[src/rtl/argmax_result_responder_pkg.sv]
`default_nettype none
// ============================================================================
// Module      : argmax_result_responder_pkg
// Description : Shared defaults and FSM state encoding for the argmax responder.
// Revision    : 1.0 - initial release
// ============================================================================
package argmax_result_responder_pkg;

    localparam int c_NUM_CLASSES = 10;
    localparam int c_ACC_W       = 32;
    localparam int c_IDX_W       = 4;
    localparam int c_TIMEOUT     = 2000;

    localparam logic [1:0] c_IDLE   = 2'd0;
    localparam logic [1:0] c_SCAN   = 2'd1;
    localparam logic [1:0] c_FINISH = 2'd2;
    localparam logic [1:0] c_ABORT  = 2'd3;

endpackage : argmax_result_responder_pkg
`default_nettype wire

[src/rtl/argmax_result_responder_if.sv]
`default_nettype none
// ============================================================================
// Module      : argmax_result_responder_if
// Description : Start/done handshake plus accumulator beat stream and results.
// Revision    : 1.0 - initial release
// ============================================================================
interface argmax_result_responder_if #(
    parameter int ACC_W = argmax_result_responder_pkg::c_ACC_W,
    parameter int IDX_W = argmax_result_responder_pkg::c_IDX_W
) ();

    logic             start;
    logic             acc_valid;
    logic [ACC_W-1:0] acc_data;
    logic             acc_ready;
    logic             busy;
    logic [IDX_W-1:0] digit;
    logic [ACC_W-1:0] max_val;
    logic             done;
    logic             err;

    // Host / accumulator side
    modport master (
        output start, acc_valid, acc_data,
        input  acc_ready, busy, digit, max_val, done, err
    );

    // Responder side
    modport slave (
        input  start, acc_valid, acc_data,
        output acc_ready, busy, digit, max_val, done, err
    );

endinterface : argmax_result_responder_if
`default_nettype wire

[src/rtl/argmax_cmp_stage.sv]
`default_nettype none
// ============================================================================
// Module      : argmax_cmp_stage
// Description : Registered running-max element; signed strict-greater, ties keep lower index.
// Revision    : 1.0 - initial release
// ============================================================================
module argmax_cmp_stage #(
    parameter int ACC_W = argmax_result_responder_pkg::c_ACC_W,
    parameter int IDX_W = argmax_result_responder_pkg::c_IDX_W
) (
    input  wire logic             clk,
    input  wire logic             rst,
    input  wire logic             i_clear,
    input  wire logic             i_en,
    input  wire logic [ACC_W-1:0] i_value,
    input  wire logic [IDX_W-1:0] i_index,
    output logic      [ACC_W-1:0] o_best_val,
    output logic      [IDX_W-1:0] o_best_idx
);

    logic [ACC_W-1:0] r_best_val;
    logic [IDX_W-1:0] r_best_idx;
    logic             w_take;

    // i_clear makes the first beat of a scan load unconditionally
    assign w_take = i_en && (i_clear || ($signed(i_value) > $signed(r_best_val)));

    always_ff @(posedge clk) begin
        if (rst) begin
            r_best_val <= '0;
            r_best_idx <= '0;
        end else if (w_take) begin
            r_best_val <= i_value;
            r_best_idx <= i_index;
        end
    end

    assign o_best_val = r_best_val;
    assign o_best_idx = r_best_idx;

endmodule : argmax_cmp_stage
`default_nettype wire

[src/rtl/argmax_result_responder.sv]
`default_nettype none
// ============================================================================
// Module      : argmax_result_responder
// Description : Scans NUM_CLASSES accumulator beats after start, reports argmax with done/err.
// Revision    : 1.0 - initial release
// ============================================================================
module argmax_result_responder
    import argmax_result_responder_pkg::*;
#(
    parameter int NUM_CLASSES = c_NUM_CLASSES,
    parameter int ACC_W       = c_ACC_W,
    parameter int IDX_W       = c_IDX_W,
    parameter int TIMEOUT     = c_TIMEOUT
) (
    input wire logic clk,
    input wire logic rst,
    argmax_result_responder_if.slave io_bus
);

    localparam int               c_TMR_W    = $clog2(TIMEOUT + 1);
    localparam logic [IDX_W-1:0] c_LAST_IDX = IDX_W'(NUM_CLASSES - 1);
    localparam logic [c_TMR_W-1:0] c_TMR_LAST = c_TMR_W'(TIMEOUT - 1);

    logic [1:0]         r_state;
    logic [IDX_W-1:0]   r_idx;
    logic [c_TMR_W-1:0] r_timer;
    logic [IDX_W-1:0]   r_digit;
    logic [ACC_W-1:0]   r_max_val;

    logic               w_scan;
    logic               w_accept;
    logic [ACC_W-1:0]   w_best_val;
    logic [IDX_W-1:0]   w_best_idx;

    assign w_scan   = (r_state == c_SCAN);
    assign w_accept = w_scan && io_bus.acc_valid;

    argmax_cmp_stage #(
        .ACC_W (ACC_W),
        .IDX_W (IDX_W)
    ) u_cmp (
        .clk        (clk),
        .rst        (rst),
        .i_clear    (r_idx == '0),
        .i_en       (w_accept),
        .i_value    (io_bus.acc_data),
        .i_index    (r_idx),
        .o_best_val (w_best_val),
        .o_best_idx (w_best_idx)
    );

    always_ff @(posedge clk) begin
        if (rst) begin
            r_state   <= c_IDLE;
            r_idx     <= '0;
            r_timer   <= '0;
            r_digit   <= '0;
            r_max_val <= '0;
        end else begin
            case (r_state)
                c_IDLE: begin
                    if (io_bus.start) begin
                        r_state <= c_SCAN;
                        r_idx   <= '0;
                        r_timer <= '0;
                    end
                end
                c_SCAN: begin
                    if (w_accept) begin
                        r_idx   <= r_idx + IDX_W'(1);
                        r_timer <= '0;
                        if (r_idx == c_LAST_IDX) begin
                            r_state <= c_FINISH;
                        end
                    end else begin
                        r_timer <= r_timer + c_TMR_W'(1);
                        if (r_timer == c_TMR_LAST) begin
                            r_state <= c_ABORT;
                        end
                    end
                end
                c_FINISH: begin
                    r_digit   <= w_best_idx;
                    r_max_val <= w_best_val;
                    r_state   <= c_IDLE;
                end
                default: begin
                    r_state <= c_IDLE;
                end
            endcase
        end
    end

    // In FINISH the running-max registers already hold the final result, so the
    // outputs show it in the same cycle done is high and latch it on the way out.
    assign io_bus.digit     = (r_state == c_FINISH) ? w_best_idx : r_digit;
    assign io_bus.max_val   = (r_state == c_FINISH) ? w_best_val : r_max_val;
    assign io_bus.done      = (r_state == c_FINISH);
    assign io_bus.err       = (r_state == c_ABORT);
    assign io_bus.busy      = w_scan;
    assign io_bus.acc_ready = w_scan;

endmodule : argmax_result_responder
`default_nettype wire
[src/flat_wrapper.sv]
// flat-port wrapper written by rule: the top's interface ports become plain ports
module argmax_result_responder_flat import argmax_result_responder_pkg::*;
#(
    parameter int NUM_CLASSES = c_NUM_CLASSES,
    parameter int ACC_W       = c_ACC_W,
    parameter int IDX_W       = c_IDX_W,
    parameter int TIMEOUT     = c_TIMEOUT
)
  (clk, rst, io_bus_start, io_bus_acc_valid, io_bus_acc_data, io_bus_acc_ready, io_bus_busy, io_bus_digit, io_bus_max_val, io_bus_done, io_bus_err);
  argmax_result_responder_if #(.ACC_W(ACC_W), .IDX_W(IDX_W)) io_bus_i ();
  input wire logic clk;
  input wire logic rst;
  input wire logic [$bits(io_bus_i.start)-1:0] io_bus_start;
  input wire logic [$bits(io_bus_i.acc_valid)-1:0] io_bus_acc_valid;
  input wire logic [$bits(io_bus_i.acc_data)-1:0] io_bus_acc_data;
  output wire logic [$bits(io_bus_i.acc_ready)-1:0] io_bus_acc_ready;
  output wire logic [$bits(io_bus_i.busy)-1:0] io_bus_busy;
  output wire logic [$bits(io_bus_i.digit)-1:0] io_bus_digit;
  output wire logic [$bits(io_bus_i.max_val)-1:0] io_bus_max_val;
  output wire logic [$bits(io_bus_i.done)-1:0] io_bus_done;
  output wire logic [$bits(io_bus_i.err)-1:0] io_bus_err;
  assign io_bus_i.start = io_bus_start;
  assign io_bus_i.acc_valid = io_bus_acc_valid;
  assign io_bus_i.acc_data = io_bus_acc_data;
  assign io_bus_acc_ready = io_bus_i.acc_ready;
  assign io_bus_busy = io_bus_i.busy;
  assign io_bus_digit = io_bus_i.digit;
  assign io_bus_max_val = io_bus_i.max_val;
  assign io_bus_done = io_bus_i.done;
  assign io_bus_err = io_bus_i.err;
  argmax_result_responder #(.NUM_CLASSES(NUM_CLASSES), .ACC_W(ACC_W), .IDX_W(IDX_W), .TIMEOUT(TIMEOUT)) u_core (.clk(clk), .rst(rst), .io_bus(io_bus_i));
endmodule
[config.mk]
export PLATFORM = ihp-sg13g2
export DESIGN_NAME = argmax_result_responder_flat
export DESIGN_NICKNAME = d
export VERILOG_FILES = /design/src/rtl/argmax_result_responder_pkg.sv /design/src/rtl/argmax_result_responder_if.sv /design/src/rtl/argmax_cmp_stage.sv /design/src/rtl/argmax_result_responder.sv /design/src/flat_wrapper.sv
export SDC_FILE = /design/constraint.sdc
export NUM_CORES = 1
export LEC_CHECK = 0
export BUFFER_PORTS_ARGS = -buffer_cell sg13g2_buf_2
export CAP_MARGIN = 15
export CORE_ASPECT_RATIO = 1.1
export CORE_MARGIN = 25
export CORE_UTILIZATION = 55
export CTS_CLUSTER_SIZE = 5
export DETAILED_ROUTE_END_ITERATION = 6
export GPL_ROUTABILITY_DRIVEN = 0
export GPL_TIMING_DRIVEN = 0
export HOLD_SLACK_MARGIN = 0.12
export PLACE_DENSITY = 0.74
export SLEW_MARGIN = 20
export SYNTH_ARGS = -nofsm -noshare
export SYNTH_HDL_FRONTEND = slang
export SYNTH_HIERARCHICAL = 1
export SYNTH_SLANG_ARGS = --single-unit
[constraint.sdc]
create_clock -name clk -period 3.7 [get_ports clk]
set_clock_uncertainty 0.2 [all_clocks]
set_input_delay 0.925 -clock clk [delete_from_list [all_inputs] [get_ports clk]]
set_output_delay 0.925 -clock clk [all_outputs]
set_load 0.02 [all_outputs]
### Yosys cells after proc, flatten, opt, wreduce, memory -nomap -nowiden

Index checks and enable logic that the tools add are counted.
Widths: inputs -> output; s select.

* bits in read-only memories: 0
* input bits: 36
* memories: 0
* flip-flop bits (word level): 89
* logic and storage cells: 41
* RAM bits: 0
* bits in latches: 0

* bitwise operators: 0
* mux-type cells: 13
* reductions and logical operators: 9
* $mul: 0
* eq/ne operators: 9
* divide/modulo/power cells: 0
* order comparisons: 1
* $add $sub $neg: 2
* shift-type cells: 0

Operator list (number)
* $gt 32x32->1: 1
* $mux 32: 1
* $mux 11: 2
* $pmux 11 s2: 1
* $mux 4: 3
* $add 11x1->11 const B: 1
* $eq 11x11->1 const B: 1
* $mux 2: 4
* $pmux 4 s2: 1
* $ne 3x3->1 const B: 2
* $reduce_and 3->1: 2
* $add 4x1->4 const B: 1
* $eq 2x2->1 const B: 2
* $eq 4x4->1 const B: 1
* $logic_not 4->1: 1
* $ne 2x2->1 const B: 2
* $pmux 2 s2: 1
* $eq 2x1->1 const B: 1
* $logic_and 1x1->1: 2
* $logic_not 2->1: 1
* $reduce_and 2->1: 1
* $reduce_bool 2->1: 1
* $logic_or 1x1->1: 1

### Depth between registers and ports, before layout

Gate-level depths: netlist (run 1).

* depth in word-level cells: 4
* depth in mapped cells: 11

### Hierarchy

Netlist (run 1), hierarchy kept.

Modules (own cells, without submodules)
* argmax_cmp_stage: area an instance 6633.4 um^2, cells an instance 523, times used 1, sequential area each 1763.6 um^2
* argmax_result_responder: area an instance 4574.1 um^2, cells an instance 221, times used 1, sequential area each 2596.4 um^2

### Worst setup path after synthesis (run 1)

No wires, ideal clock.

* path kind: input -> register
* start: in io_bus_acc_data[29]
* end: reg u_core.u_cmp.r_best_idx[0], in the netlist u_core/u_cmp/o_best_idx[0]
* stages: 10
* arrival time: 2.008 ns
* setup slack: 1.369 ns
* setup time: 0.123 ns
* path through: xnor2_1 > nand4_1 > or4_1 > nor4_2 > buf_8 > or2_1 > buf_8 > buf_8 > nand2_1 > nand4_1

* cells in the longest elaborated chain, start to end: 3

Ends and longest elaborated chain
* start, declared: line flat_wrapper.sv:15 `input wire logic [$bits(io_bus_i.acc_data)-1:0] io_bus_acc_data;`
* $gt 32x32->1: line argmax_cmp_stage.sv:26 `assign w_take = i_en && (i_clear || ($signed(i_value) > $signed(r_best_val)));`
* $logic_or 1x1->1: line argmax_cmp_stage.sv:26
* $logic_and 1x1->1: line argmax_cmp_stage.sv:26
* end signal, assigned: line argmax_cmp_stage.sv:34 `r_best_idx <= i_index;`
* end, declared: line argmax_cmp_stage.sv:22 `logic [IDX_W-1:0] r_best_idx;`

Every way passes these cells.
A chain may end at the register's enable or synchronous reset.

### Final worst setup path (run 1)

* start: in io_bus_acc_data[29]
* end: reg u_core.u_cmp.r_best_val[18], in the netlist u_core/u_cmp/o_best_val[18]

* cells in the longest elaborated chain, start to end: 3

Ends and longest elaborated chain
* $gt 32x32->1: line argmax_cmp_stage.sv:26
* $logic_or 1x1->1: line argmax_cmp_stage.sv:26
* $logic_and 1x1->1: line argmax_cmp_stage.sv:26
* end signal, assigned: line argmax_cmp_stage.sv:33 `r_best_val <= i_value;`
* end, declared: line argmax_cmp_stage.sv:21 `logic [ACC_W-1:0] r_best_val;`

Every way passes these cells.

==> metrics.md, run 1 <==
| Metric | Value |
|---|---|
| Slew margin rel. | 0.818 |
| Fillers | 1001 |
| Sequential cell area fraction in the yosys report | 0.389 |
| Area of the die | 0.0372 sq mm |
| Syn Inst Count | 744 |
| Worst path max stage delay | 260 ps |
| Synthesis-to-finish area growth | 22.8% |
| Slew Viols, Final | 0 |
| Via density per instance | 6.46 |
| Setup-failing EPs final | 0 |
| Initial antenna violation count | 0 |
| Crit-path max FO | 8 |
| Switch Pwr | 431 uW |
| CTS Buffer Depth | 2 |
| Portion of total power attributed to the clock network | 0.388 |
| Comb power frac | 0.072 |
| Pin count of the biggest net entering global routing | 17 |
| Overall fraction of global-route tracks in use | 0.0967 |
| Nature of the critical path endpoint | register |
| Count of input and output buffers | 75 |
| Count of buffers added by post-CTS timing repair for setup | 0 |
| End of the worst hold path | u_core/r_timer[3] |
| Amount of wire on Metal4 after detailed routing | 2630 microns |
| Most common cell after layout, fill and taps aside | sg13g2_nand4_1 |
| Synthesis warning total | 5 |
| Cell at the slowest stage of the critical path | sg13g2_or4_1 |
| Overall via count from detail_route | 6414 |
| Worst reg2reg path depth | 13 |
| CTS sink count | 89 |
| Clk pin slew, worst setup/hold paths | 30 ps |
| Pre-antenna DRT Iters | 5 |
| Worst-Skew Late Latency | 300 ps |
| Mean Syn Cell Area | 15.1 sq um |
| Sequential Power Share | 0.540 |
| Final-stage net count | 1024 |
| Final Power | 2.48 mW |
| Instance count along the most critical hold path | 2 |
| Design internal power | 2.05 mW |
| Antenna viol nets, final | 0 |
| Outcome | complete, but fails checks |
| Post_cts resized | 0 |
| Power per unit of standard cell area | 180 mW/mm^2 |
| Post-layout worst setup margin | 622 ps |
| Setup repair after global routing missed its margin | no |
| Hold bufs inserted after CTS | 0 |
| Final hold slack | 124 ps |
| Total CTS buffers | 17 |
| Final antenna diode count | 0 |
| Post-detailed-route wirelength per cell | 26.5 microns |
| Transition time at the pin with the least slew margin | 456 ps |
| Worst path cell trace | buf_2 > xnor2_1 > nand4_1 > or4_1 > nor4_2 > buf_8 > buf_1 > or2_1 > buf_8 > buf_1 > buf_8 > buf_1 > nand2_1 > nand4_1 |
| Fmax achieved | 325 MHz |
| Synthesized cell area | 0.0112 sq mm |
| Count of state elements after synthesis | 89 |
| Core area | 0.0200 sq mm |
| Number of distinct library cells after synthesis | 34 |
| Initial core utilization | 0.562 |
| Initial drt markers | 532 |
| Clk root buf | sg13g2_buf_8 |
| Clock period minus worst slack | 3080 ps |
| Pins over their fanout limit | 1 |
| Final setup TNS | 0 ps |
| Source of the worst register-to-register timing path | u_core/u_cmp/o_best_val[30] |
| Hold violation count in the final report | 0 |
| CTS tree | built |
| Share of post-route cells with drive strength above 1 | 0.142 |
| Setup Slack @ Placement | 369 ps |
| Static leakage power | 467 nW |
| Global-route wire length before repair | 40700 microns |
| Highest-count cells in the layout ignoring fill and taps | 121 x sg13g2_nand4_1, 89 x sg13g2_buf_2, 89 x sg13g2_dfrbpq_1, 89 x sg13g2_tiehi, 84 x sg13g2_buf_1 |
| Startpoint-to-endpoint class of the critical path | primary input to register |
| Total DRC errors in the routed layout | 0 |
| Die height | 200 microns |
| Top Ports | 76 |
| Violated checks | fanout limit |
| Layout Utilization | 0.690 |
| Placement row count | 39 |
| Crit path arrival time | 3050 ps |
| Maximum capacitance violations | 0 |
| Min-Delay Startpoint | u_core/r_timer[3] |
| Kind of start point of the critical path | primary input |
| Wl on Metal2 | 13500 microns |
| Number of H-tree levels | 4 |
| Well-tap cell count | 0 |
| Maximum vdd ir drop | 0.00796 V |
| Worst r2r dst | u_core/u_cmp/o_best_val[18] |
| Data required time of the critical path | 3680 ps |
| Die boundary width | 186 microns |
| Detailed Place HPWL | 21000 microns |
| Metal3 layer wire length in the routed design | 10200 microns |
| Total wire length after detailed routing | 26300 microns |
| Switching Share | 0.174 |
| Worst Hold Class | register to register |
| Via count of the first global-routing pass | 6155 |
| Final worst-path cycle share | 0.832 |
| Flop2flop setup slack | 1070 ps |
| Overflow left after global routing | 0 |
-- worst max path at each step --
stage / start / to / slack, ps / cells past startpoint
2_1_floorplan: io_bus_acc_data[29] / u_core/u_cmp/o_best_idx[0] / 1370 / 10
3_3_place_gp: io_bus_acc_data[29] / u_core/u_cmp/o_best_idx[1] / 1040 / 10
3_5_place_dp: io_bus_acc_data[29] / u_core/u_cmp/o_best_idx[1] / 370 / 14
4_1_cts: io_bus_acc_data[29] / u_core/u_cmp/o_best_val[18] / 680 / 14
5_1_grt: io_bus_acc_data[20] / u_core/u_cmp/o_best_val[27] / 500 / 14
6_report: io_bus_acc_data[29] / u_core/u_cmp/o_best_val[18] / 620 / 14
-- cells in the mapped netlist, drive strengths merged --
cell	count	area share
and4	5	0.0065
xnor2	22	0.028
a22oi	1	0.00097
inv	48	0.023
and3	4	0.0045
or2	2	0.0016
nand2b	28	0.023
nand4	121	0.12
nand3b	3	0.0034
nand2	48	0.031
nor2	24	0.016
a21o	3	0.0034
dfrbpq	89	0.39
a221oi	4	0.0052
nor2b	55	0.045
buf	64	0.075
tiehi	2	0.0013
xor2	7	0.0091
mux2	38	0.062
a21oi	8	0.0065
o21ai	50	0.040
nand3	14	0.011
or4	3	0.0039
nor4	51	0.051
and2	42	0.034
nor3	8	0.0071
-- flip-flops by register name, indices dropped and copies added (netlist names) --
| signal | count |
|---|---|
| u_core/r_state | 2 |
| u_core/u_cmp/o_best_val | 32 |
| u_core/u_cmp/o_best_idx | 4 |
| u_core/r_max_val | 32 |
| u_core/r_idx | 4 |
| u_core/r_timer | 11 |
| u_core/r_digit | 4 |
-- worst max-delay path: cells and delay by family --
kind | cells | cell delay, ps
buffers and inverters | 7 | 1030
and+or+nand+nor | 6 | 990
xor gates and xnor gates | 1 | 110
-- metrics by stage --
stage,instance area (sq um),instances
floorplan,11800,831
global placement,12500,906
detailed placement,13000,969
CTS,13800,993
global route,13800,993
finish,13800,993
-- per-layer routing --
| metal | up-vias | share of wire | GRT usage |
|---|---|---|---|
| Metal1 | 3133 | - | - |
| Metal2 | 2845 | 0.51 | 0.259 |
| Metal3 | 431 | 0.39 | 0.132 |
| Metal5 | - | 0.0012 | 0 |
| Metal4 | 5 | 0.10 | 0.0113 |
-- power groups by stage --
stage               Sequential [mW]  Combinational (mW)  Clock [mW]
floorplan                      1.35               0.111           0
global placement               1.35               0.157           0
detailed placement             1.35               0.172           0
CTS                            1.34               0.173       0.980
global route                   1.34               0.195        1.02
finish                         1.34               0.178       0.962
-- kinds of logic after synthesis --
kind of cell | share of synthesized area
AOI/OAI and AO/OA | 0.0565
xor gates and xnor gates | 0.0376
buffers and inverters | 0.0981
DFF | 0.389
muxes | 0.0615
other | 0.00130
and+or+nand+nor | 0.356
-- final cells by class --
cell class	count	area, sq um	share of cell area
multi-input cells	541	5730	0.417
flip-flops and latches	89	4360	0.317
repair buffers	138	1140	0.0827
plain buffers	64	836	0.0608
clock buffers	17	749	0.0544
tie cells	89	646	0.0469
inverters	48	263	0.0191
clock inverters	7	38.1	0.00277
Power figures use the tool's default switching activity.
==> inputs of run 2 (changes only) <==
--- a/config.mk
+++ b/config.mk
@@ -9,13 +9,13 @@
 export CAP_MARGIN = 15
 export CORE_ASPECT_RATIO = 1.1
 export CORE_MARGIN = 25
-export CORE_UTILIZATION = 55
+export CORE_UTILIZATION = 54
 export CTS_CLUSTER_SIZE = 5
 export DETAILED_ROUTE_END_ITERATION = 6
 export GPL_ROUTABILITY_DRIVEN = 0
 export GPL_TIMING_DRIVEN = 0
 export HOLD_SLACK_MARGIN = 0.12
-export PLACE_DENSITY = 0.74
+export PLACE_DENSITY = 0.75
 export SLEW_MARGIN = 20
 export SYNTH_ARGS = -nofsm -noshare
 export SYNTH_HDL_FRONTEND = slang
==> constraint.sdc (replaced) <==
create_clock -name clk -period 2.8 [get_ports clk]
set_clock_uncertainty 0.2 [all_clocks]
set_input_delay 0.7 -clock clk [delete_from_list [all_inputs] [get_ports clk]]
set_output_delay 0.7 -clock clk [all_outputs]
set_load 0.02 [all_outputs]
==> metrics.md, run 2 (synthesis gave the netlist of run 1 again) <==
| Metric | Value |
|---|---|
| Die height | 201 microns |
| Fmax achieved | 370 MHz |
| Placement row count | 39 |
| Initial antenna violation count | 0 |
| Final-stage net count | 1025 |
| Via density per instance | 6.49 |
| Final Power | 3.28 mW |
| Placed cells | 969 |
| Outcome | complete, but fails checks |
| Clk pin slew, worst setup/hold paths | 30 ps |
| Overflow left after global routing | 0 |
| Global-route wire length before repair | 41200 microns |
| Portion of total power attributed to the clock network | 0.387 |
| Clk root buf | sg13g2_buf_8 |
| Slew Viols, Final | 0 |
| Kind of start point of the critical path | primary input |
| Hold bufs inserted after CTS | 0 |
| Count of input and output buffers | 75 |
| Total DRC errors in the routed layout | 0 |
| Data required time of the critical path | 2770 ps |
| Switch Pwr | 569 uW |
| Top Ports | 76 |
| Sequential Power Share | 0.541 |
| Worst-Skew Late Latency | 300 ps |
| Final antenna diode count | 0 |
| Power per unit of standard cell area | 238 mW/mm^2 |
| Setup-failing EPs final | 0 |
| Overall fraction of global-route tracks in use | 0.0941 |
| Via count of the first global-routing pass | 6203 |
| Most common cell after layout, fill and taps aside | sg13g2_nand4_1 |
| CTS sink count | 89 |
| Hold violation count in the final report | 0 |
| Violated checks | fanout limit |
| Pre-antenna DRT Iters | 5 |
| Die boundary width | 187 microns |
| Setup Slack @ Placement | -310 ps |
| Total wire length after detailed routing | 26600 microns |
| CTS Buffer Depth | 2 |
| Placed cell areas | 0.0130 sq mm |
| Slew margin rel. | 0.835 |
| Antenna viol nets, final | 0 |
| Highest-count cells in the layout ignoring fill and taps | 121 x sg13g2_nand4_1, 92 x sg13g2_buf_2, 89 x sg13g2_dfrbpq_1, 89 x sg13g2_tiehi, 82 x sg13g2_buf_1 |
| Share of post-route cells with drive strength above 1 | 0.146 |
| Overall via count from detail_route | 6453 |
| Non-filler instance count after layout | 994 |
| Initial drt markers | 573 |
| Final setup TNS | 0 ps |
| Core area | 0.0202 sq mm |
| Maximum vdd ir drop | 0.00769 V |
| Setup repair after global routing missed its margin | no |
| Crit-path max FO | 8 |
| Pins over their fanout limit | 1 |
| Comb power frac | 0.072 |
| Initial core utilization | 0.556 |
| Static leakage power | 482 nW |
| Fillers | 1001 |
| Area of the die | 0.0377 sq mm |
| Register Area | 0.00436 sq mm |
| Crit path arrival time | 2680 ps |
| Post-detailed-route wirelength per cell | 26.7 microns |
| CTS tree | built |
| Maximum capacitance violations | 0 |
| Post-layout worst setup margin | 94.8 ps |
| Total CTS buffers | 17 |
| Synthesis-to-finish area growth | 23.0% |
| Design internal power | 2.71 mW |
| Final worst-path cycle share | 0.966 |
| Area used by multi-input combinational logic | 0.00574 sq mm |
| Nature of the critical path endpoint | register |
| Detailed Place HPWL | 21100 microns |
| Clock period minus worst slack | 2710 ps |
| Transition time at the pin with the least slew margin | 414 ps |
| Well-tap cell count | 0 |
| Pin count of the biggest net entering global routing | 17 |
| Startpoint-to-endpoint class of the critical path | primary input to register |
| Worst Hold Class | register to register |
| Number of H-tree levels | 4 |
| Final design instance area without fill | 0.0138 sq mm |
| Switching Share | 0.174 |
-- run 2: per-layer routing --
layer,up-vias,wire length (microns),track usage
Metal5,-,0,0
Metal4,0,2300,0.00432
Metal3,408,10700,0.134
Metal2,2897,13600,0.254
Metal1,3148,-,-
-- run 2: path summary, 6_finish.rpt --
path / startpoint / endpoint / slack [ps] / cells past startpoint
max: io_bus_acc_data[30] / u_core/u_cmp/o_best_val[15] / 90 / 15
min: u_core/r_timer[9] / u_core/r_timer[9] / 120 / 2
min reg2reg: u_core/r_timer[9] / u_core/r_timer[9] / 120 / 2
max reg2reg: u_core/u_cmp/o_best_val[30] / u_core/u_cmp/o_best_val[15] / 290 / 14
-- run 2: cell type report --
type | count | share of cell area
tie cells | 89 | 0.0468
flip-flops and latches | 89 | 0.316
repair buffers | 139 | 0.0834
plain buffers | 64 | 0.0607
clock buffers | 17 | 0.0543
multi-input cells | 541 | 0.417
inverters | 48 | 0.0191
clock inverters | 7 | 0.00276
-- run 2: critical path: stages --
cell	delay, ps
sg13g2_buf_2	70
sg13g2_xnor2_1	110
sg13g2_nand4_1	150
sg13g2_buf_2	120
sg13g2_or4_1	210
sg13g2_nor4_2	190
sg13g2_buf_8	130
sg13g2_buf_1	170
sg13g2_or2_1	140
sg13g2_buf_8	80
sg13g2_buf_2	150
sg13g2_buf_8	110
sg13g2_buf_1	170
sg13g2_nand2_1	110
sg13g2_nand4_1	60
-- run 2: power groups by stage --
stage	Clock [mW]	Combinational (mW)	Sequential [mW]
2_1_floorplan	0	0.146	1.78
3_3_place_gp	0	0.207	1.79
3_5_place_dp	0	0.227	1.79
4_1_cts	1.29	0.229	1.77
5_1_grt	1.34	0.259	1.77
6_report	1.27	0.236	1.77
-- run 2: per-stage QoR --
step	utilization	hold slack [ps]
floorplan	-	94.3
global placement	0.621	113
detailed placement	0.643	118
CTS	0.683	129
global route	0.684	142
finish	0.684	124
-- run 2: repair_timing --
item / 4_1_cts / 5_1_grt
setup buffers: 0 / 1
pin swaps: 0 / 1
resized for setup: 1 / 2
setup endpoints to repair: 3 / 23
==> inputs of run 3 (changes only) <==
--- a/config.mk
+++ b/config.mk
@@ -9,13 +9,13 @@
 export CAP_MARGIN = 15
 export CORE_ASPECT_RATIO = 1.1
 export CORE_MARGIN = 25
-export CORE_UTILIZATION = 54
+export CORE_UTILIZATION = 30
 export CTS_CLUSTER_SIZE = 5
 export DETAILED_ROUTE_END_ITERATION = 6
 export GPL_ROUTABILITY_DRIVEN = 0
 export GPL_TIMING_DRIVEN = 0
 export HOLD_SLACK_MARGIN = 0.12
-export PLACE_DENSITY = 0.75
+export PLACE_DENSITY = 0.45
 export SLEW_MARGIN = 20
 export SYNTH_ARGS = -nofsm -noshare
 export SYNTH_HDL_FRONTEND = slang
==> metrics.md, run 3 (synthesis gave the netlist of run 1 again) <==
| Metric | Value |
|---|---|
| Outcome | complete, but fails checks |
| Violated checks | fanout limit |
| Static leakage power | 1490 nW |
| Non-filler instance count after layout | 995 |
| Fmax achieved | 381 MHz |
| Final-stage net count | 1026 |
| Global-route wire length before repair | 43600 microns |
| Post-detailed-route wirelength per cell | 29.3 microns |
| Slew margin rel. | 0.829 |
| Slew Viols, Final | 0 |
| Total wire length after detailed routing | 29100 microns |
| Min-Delay Startpoint | u_core/r_timer[9] |
| Layout Utilization | 0.375 |
| Die boundary width | 234 microns |
| Final Power | 3.31 mW |
| Top Ports | 76 |
| Highest-count cells in the layout ignoring fill and taps | 121 x sg13g2_nand4_1, 92 x sg13g2_buf_2, 89 x sg13g2_dfrbpq_1, 89 x sg13g2_tiehi, 81 x sg13g2_buf_1 |
| Final setup TNS | 0 ps |
| Worst path max stage delay | 210 ps |
| Placement row count | 53 |
| Clock period minus worst slack | 2630 ps |
| Area of the die | 0.0592 sq mm |
| Initial core utilization | 0.304 |
| Share of post-route cells with drive strength above 1 | 0.149 |
| Critical path destination | u_core/u_cmp/o_best_val[28] |
| Count of input and output buffers | 75 |
| Number of H-tree levels | 4 |
| Setup repair after global routing missed its margin | no |
| Via density per instance | 6.07 |
| Most common cell after layout, fill and taps aside | sg13g2_nand4_1 |
| Crit-path max FO | 8 |
| Maximum vdd ir drop | 0.00419 V |
| Clk root buf | sg13g2_buf_8 |
| Final antenna diode count | 0 |
| Source of the worst register-to-register timing path | u_core/u_cmp/o_best_val[30] |
| Kind of start point of the critical path | primary input |
| Data required time of the critical path | 2780 ps |
| Pins over their fanout limit | 1 |
| Worst r2r dst | u_core/u_cmp/o_best_val[28] |
| Pin count of the biggest net entering global routing | 17 |
| Final worst-path cycle share | 0.938 |
| Post-layout worst setup margin | 173 ps |
| Initial antenna violation count | 0 |
| Crit path arrival time | 2600 ps |
| Die height | 253 microns |
| Worst-Skew Late Latency | 310 ps |
| Placed cells | 969 |
| Pre-antenna DRT Iters | 5 |
| Overall fraction of global-route tracks in use | 0.0657 |
| Nature of the critical path endpoint | register |
| Setup-failing EPs final | 0 |
| Worst Hold Class | register to register |
| Worst path cell trace | buf_2 > xnor2_1 > nand4_1 > buf_4 > or4_1 > nor4_2 > buf_8 > buf_2 > or2_1 > buf_8 > buf_2 > buf_8 > buf_1 > nand2_1 > nand4_1 |
| Well-tap cell count | 0 |
| Total DRC errors in the routed layout | 0 |
| Worst reg2reg path depth | 14 |
| Flop2flop setup slack | 390 ps |
| Clk pin slew, worst setup/hold paths | 30 ps |
| CTS tree | built |
| Initial drt markers | 342 |
| Startpoint-to-endpoint class of the critical path | primary input to register |
| Transition time at the pin with the least slew margin | 428 ps |
| CTS Buffer Depth | 2 |
| Antenna viol nets, final | 0 |
| Cell at the slowest stage of the critical path | sg13g2_or4_1 |
| Core area | 0.0368 sq mm |
| Hold violation count in the final report | 0 |
| Overall via count from detail_route | 6042 |
| Total CTS buffers | 17 |
| Synthesis-to-finish area growth | 23.3% |
| Maximum capacitance violations | 0 |
| CTS sink count | 89 |
| Launch point of the worst path | io_bus_acc_data[25] |
| Fillers | 2460 |
| Power per unit of standard cell area | 239 mW/mm^2 |
| Detailed Place HPWL | 23200 microns |
| Overflow left after global routing | 0 |
| Via count of the first global-routing pass | 6220 |
| Setup Slack @ Placement | -400 ps |
==> run 3: worst min-delay path by stage <==
stage,cells after the start,slack [ps],to
after global routing,2,150,u_core/r_timer[9]
final,2,120,u_core/r_timer[9]
after floorplan,2,90,u_core/r_timer[0]
after global placement,2,110,u_core/r_timer[9]
after CTS,2,120,u_core/r_timer[9]
after detailed placement,2,110,u_core/r_timer[3]
==> run 3: worst max-delay path, delay by kind of cell <==
kind | cells | cell delay [ps]
XOR/XNOR | 1 | 110
AND/OR/NAND/NOR | 6 | 800
buffers and inverters | 8 | 1000
==> run 3: routing by layer <==
layer / global-route usage / routed length (microns) / vias to the layer above / share of wire
Metal5: 0 / 2 / - / 0.000069
Metal4: 0.00305 / 1090 / 2 / 0.038
Metal3: 0.107 / 13000 / 170 / 0.45
Metal2: 0.157 / 15000 / 2727 / 0.52
Metal1: - / - / 3143 / -
==> run 3: repair_timing <==
action	4_1_cts	5_1_grt
hold buffers	0	0
setup buffers	0	2
resized for setup	3	2
endpoints found under the setup margin	40	26
pin swaps	0	2
==> run 3: stage by stage <==
stage / hold WS, ps / cell area, sq um
after floorplan: 94.3 / 11800
after global placement: 111 / 12500
after detailed placement: 113 / 13000
after CTS: 125 / 13800
after global routing: 151 / 13800
final: 119 / 13800
==> run 3: where the power goes <==
part	internal, mW	switching (mW)
combinational	0.0932	0.146
clock	0.863	0.433
sequential	1.75	0.0187
total	2.71	0.597
==> run 3: final cells by class <==
class,count,area (sq um),area share
buffer,64,836,0.0605
clock buffer,17,749,0.0542
clock inverter,7,38.1,0.00276
inverter,48,263,0.0190
multi-input combinational,541,5750,0.416
sequential,89,4360,0.316
tie,89,646,0.0467
timing repair buffer,140,1170,0.0848
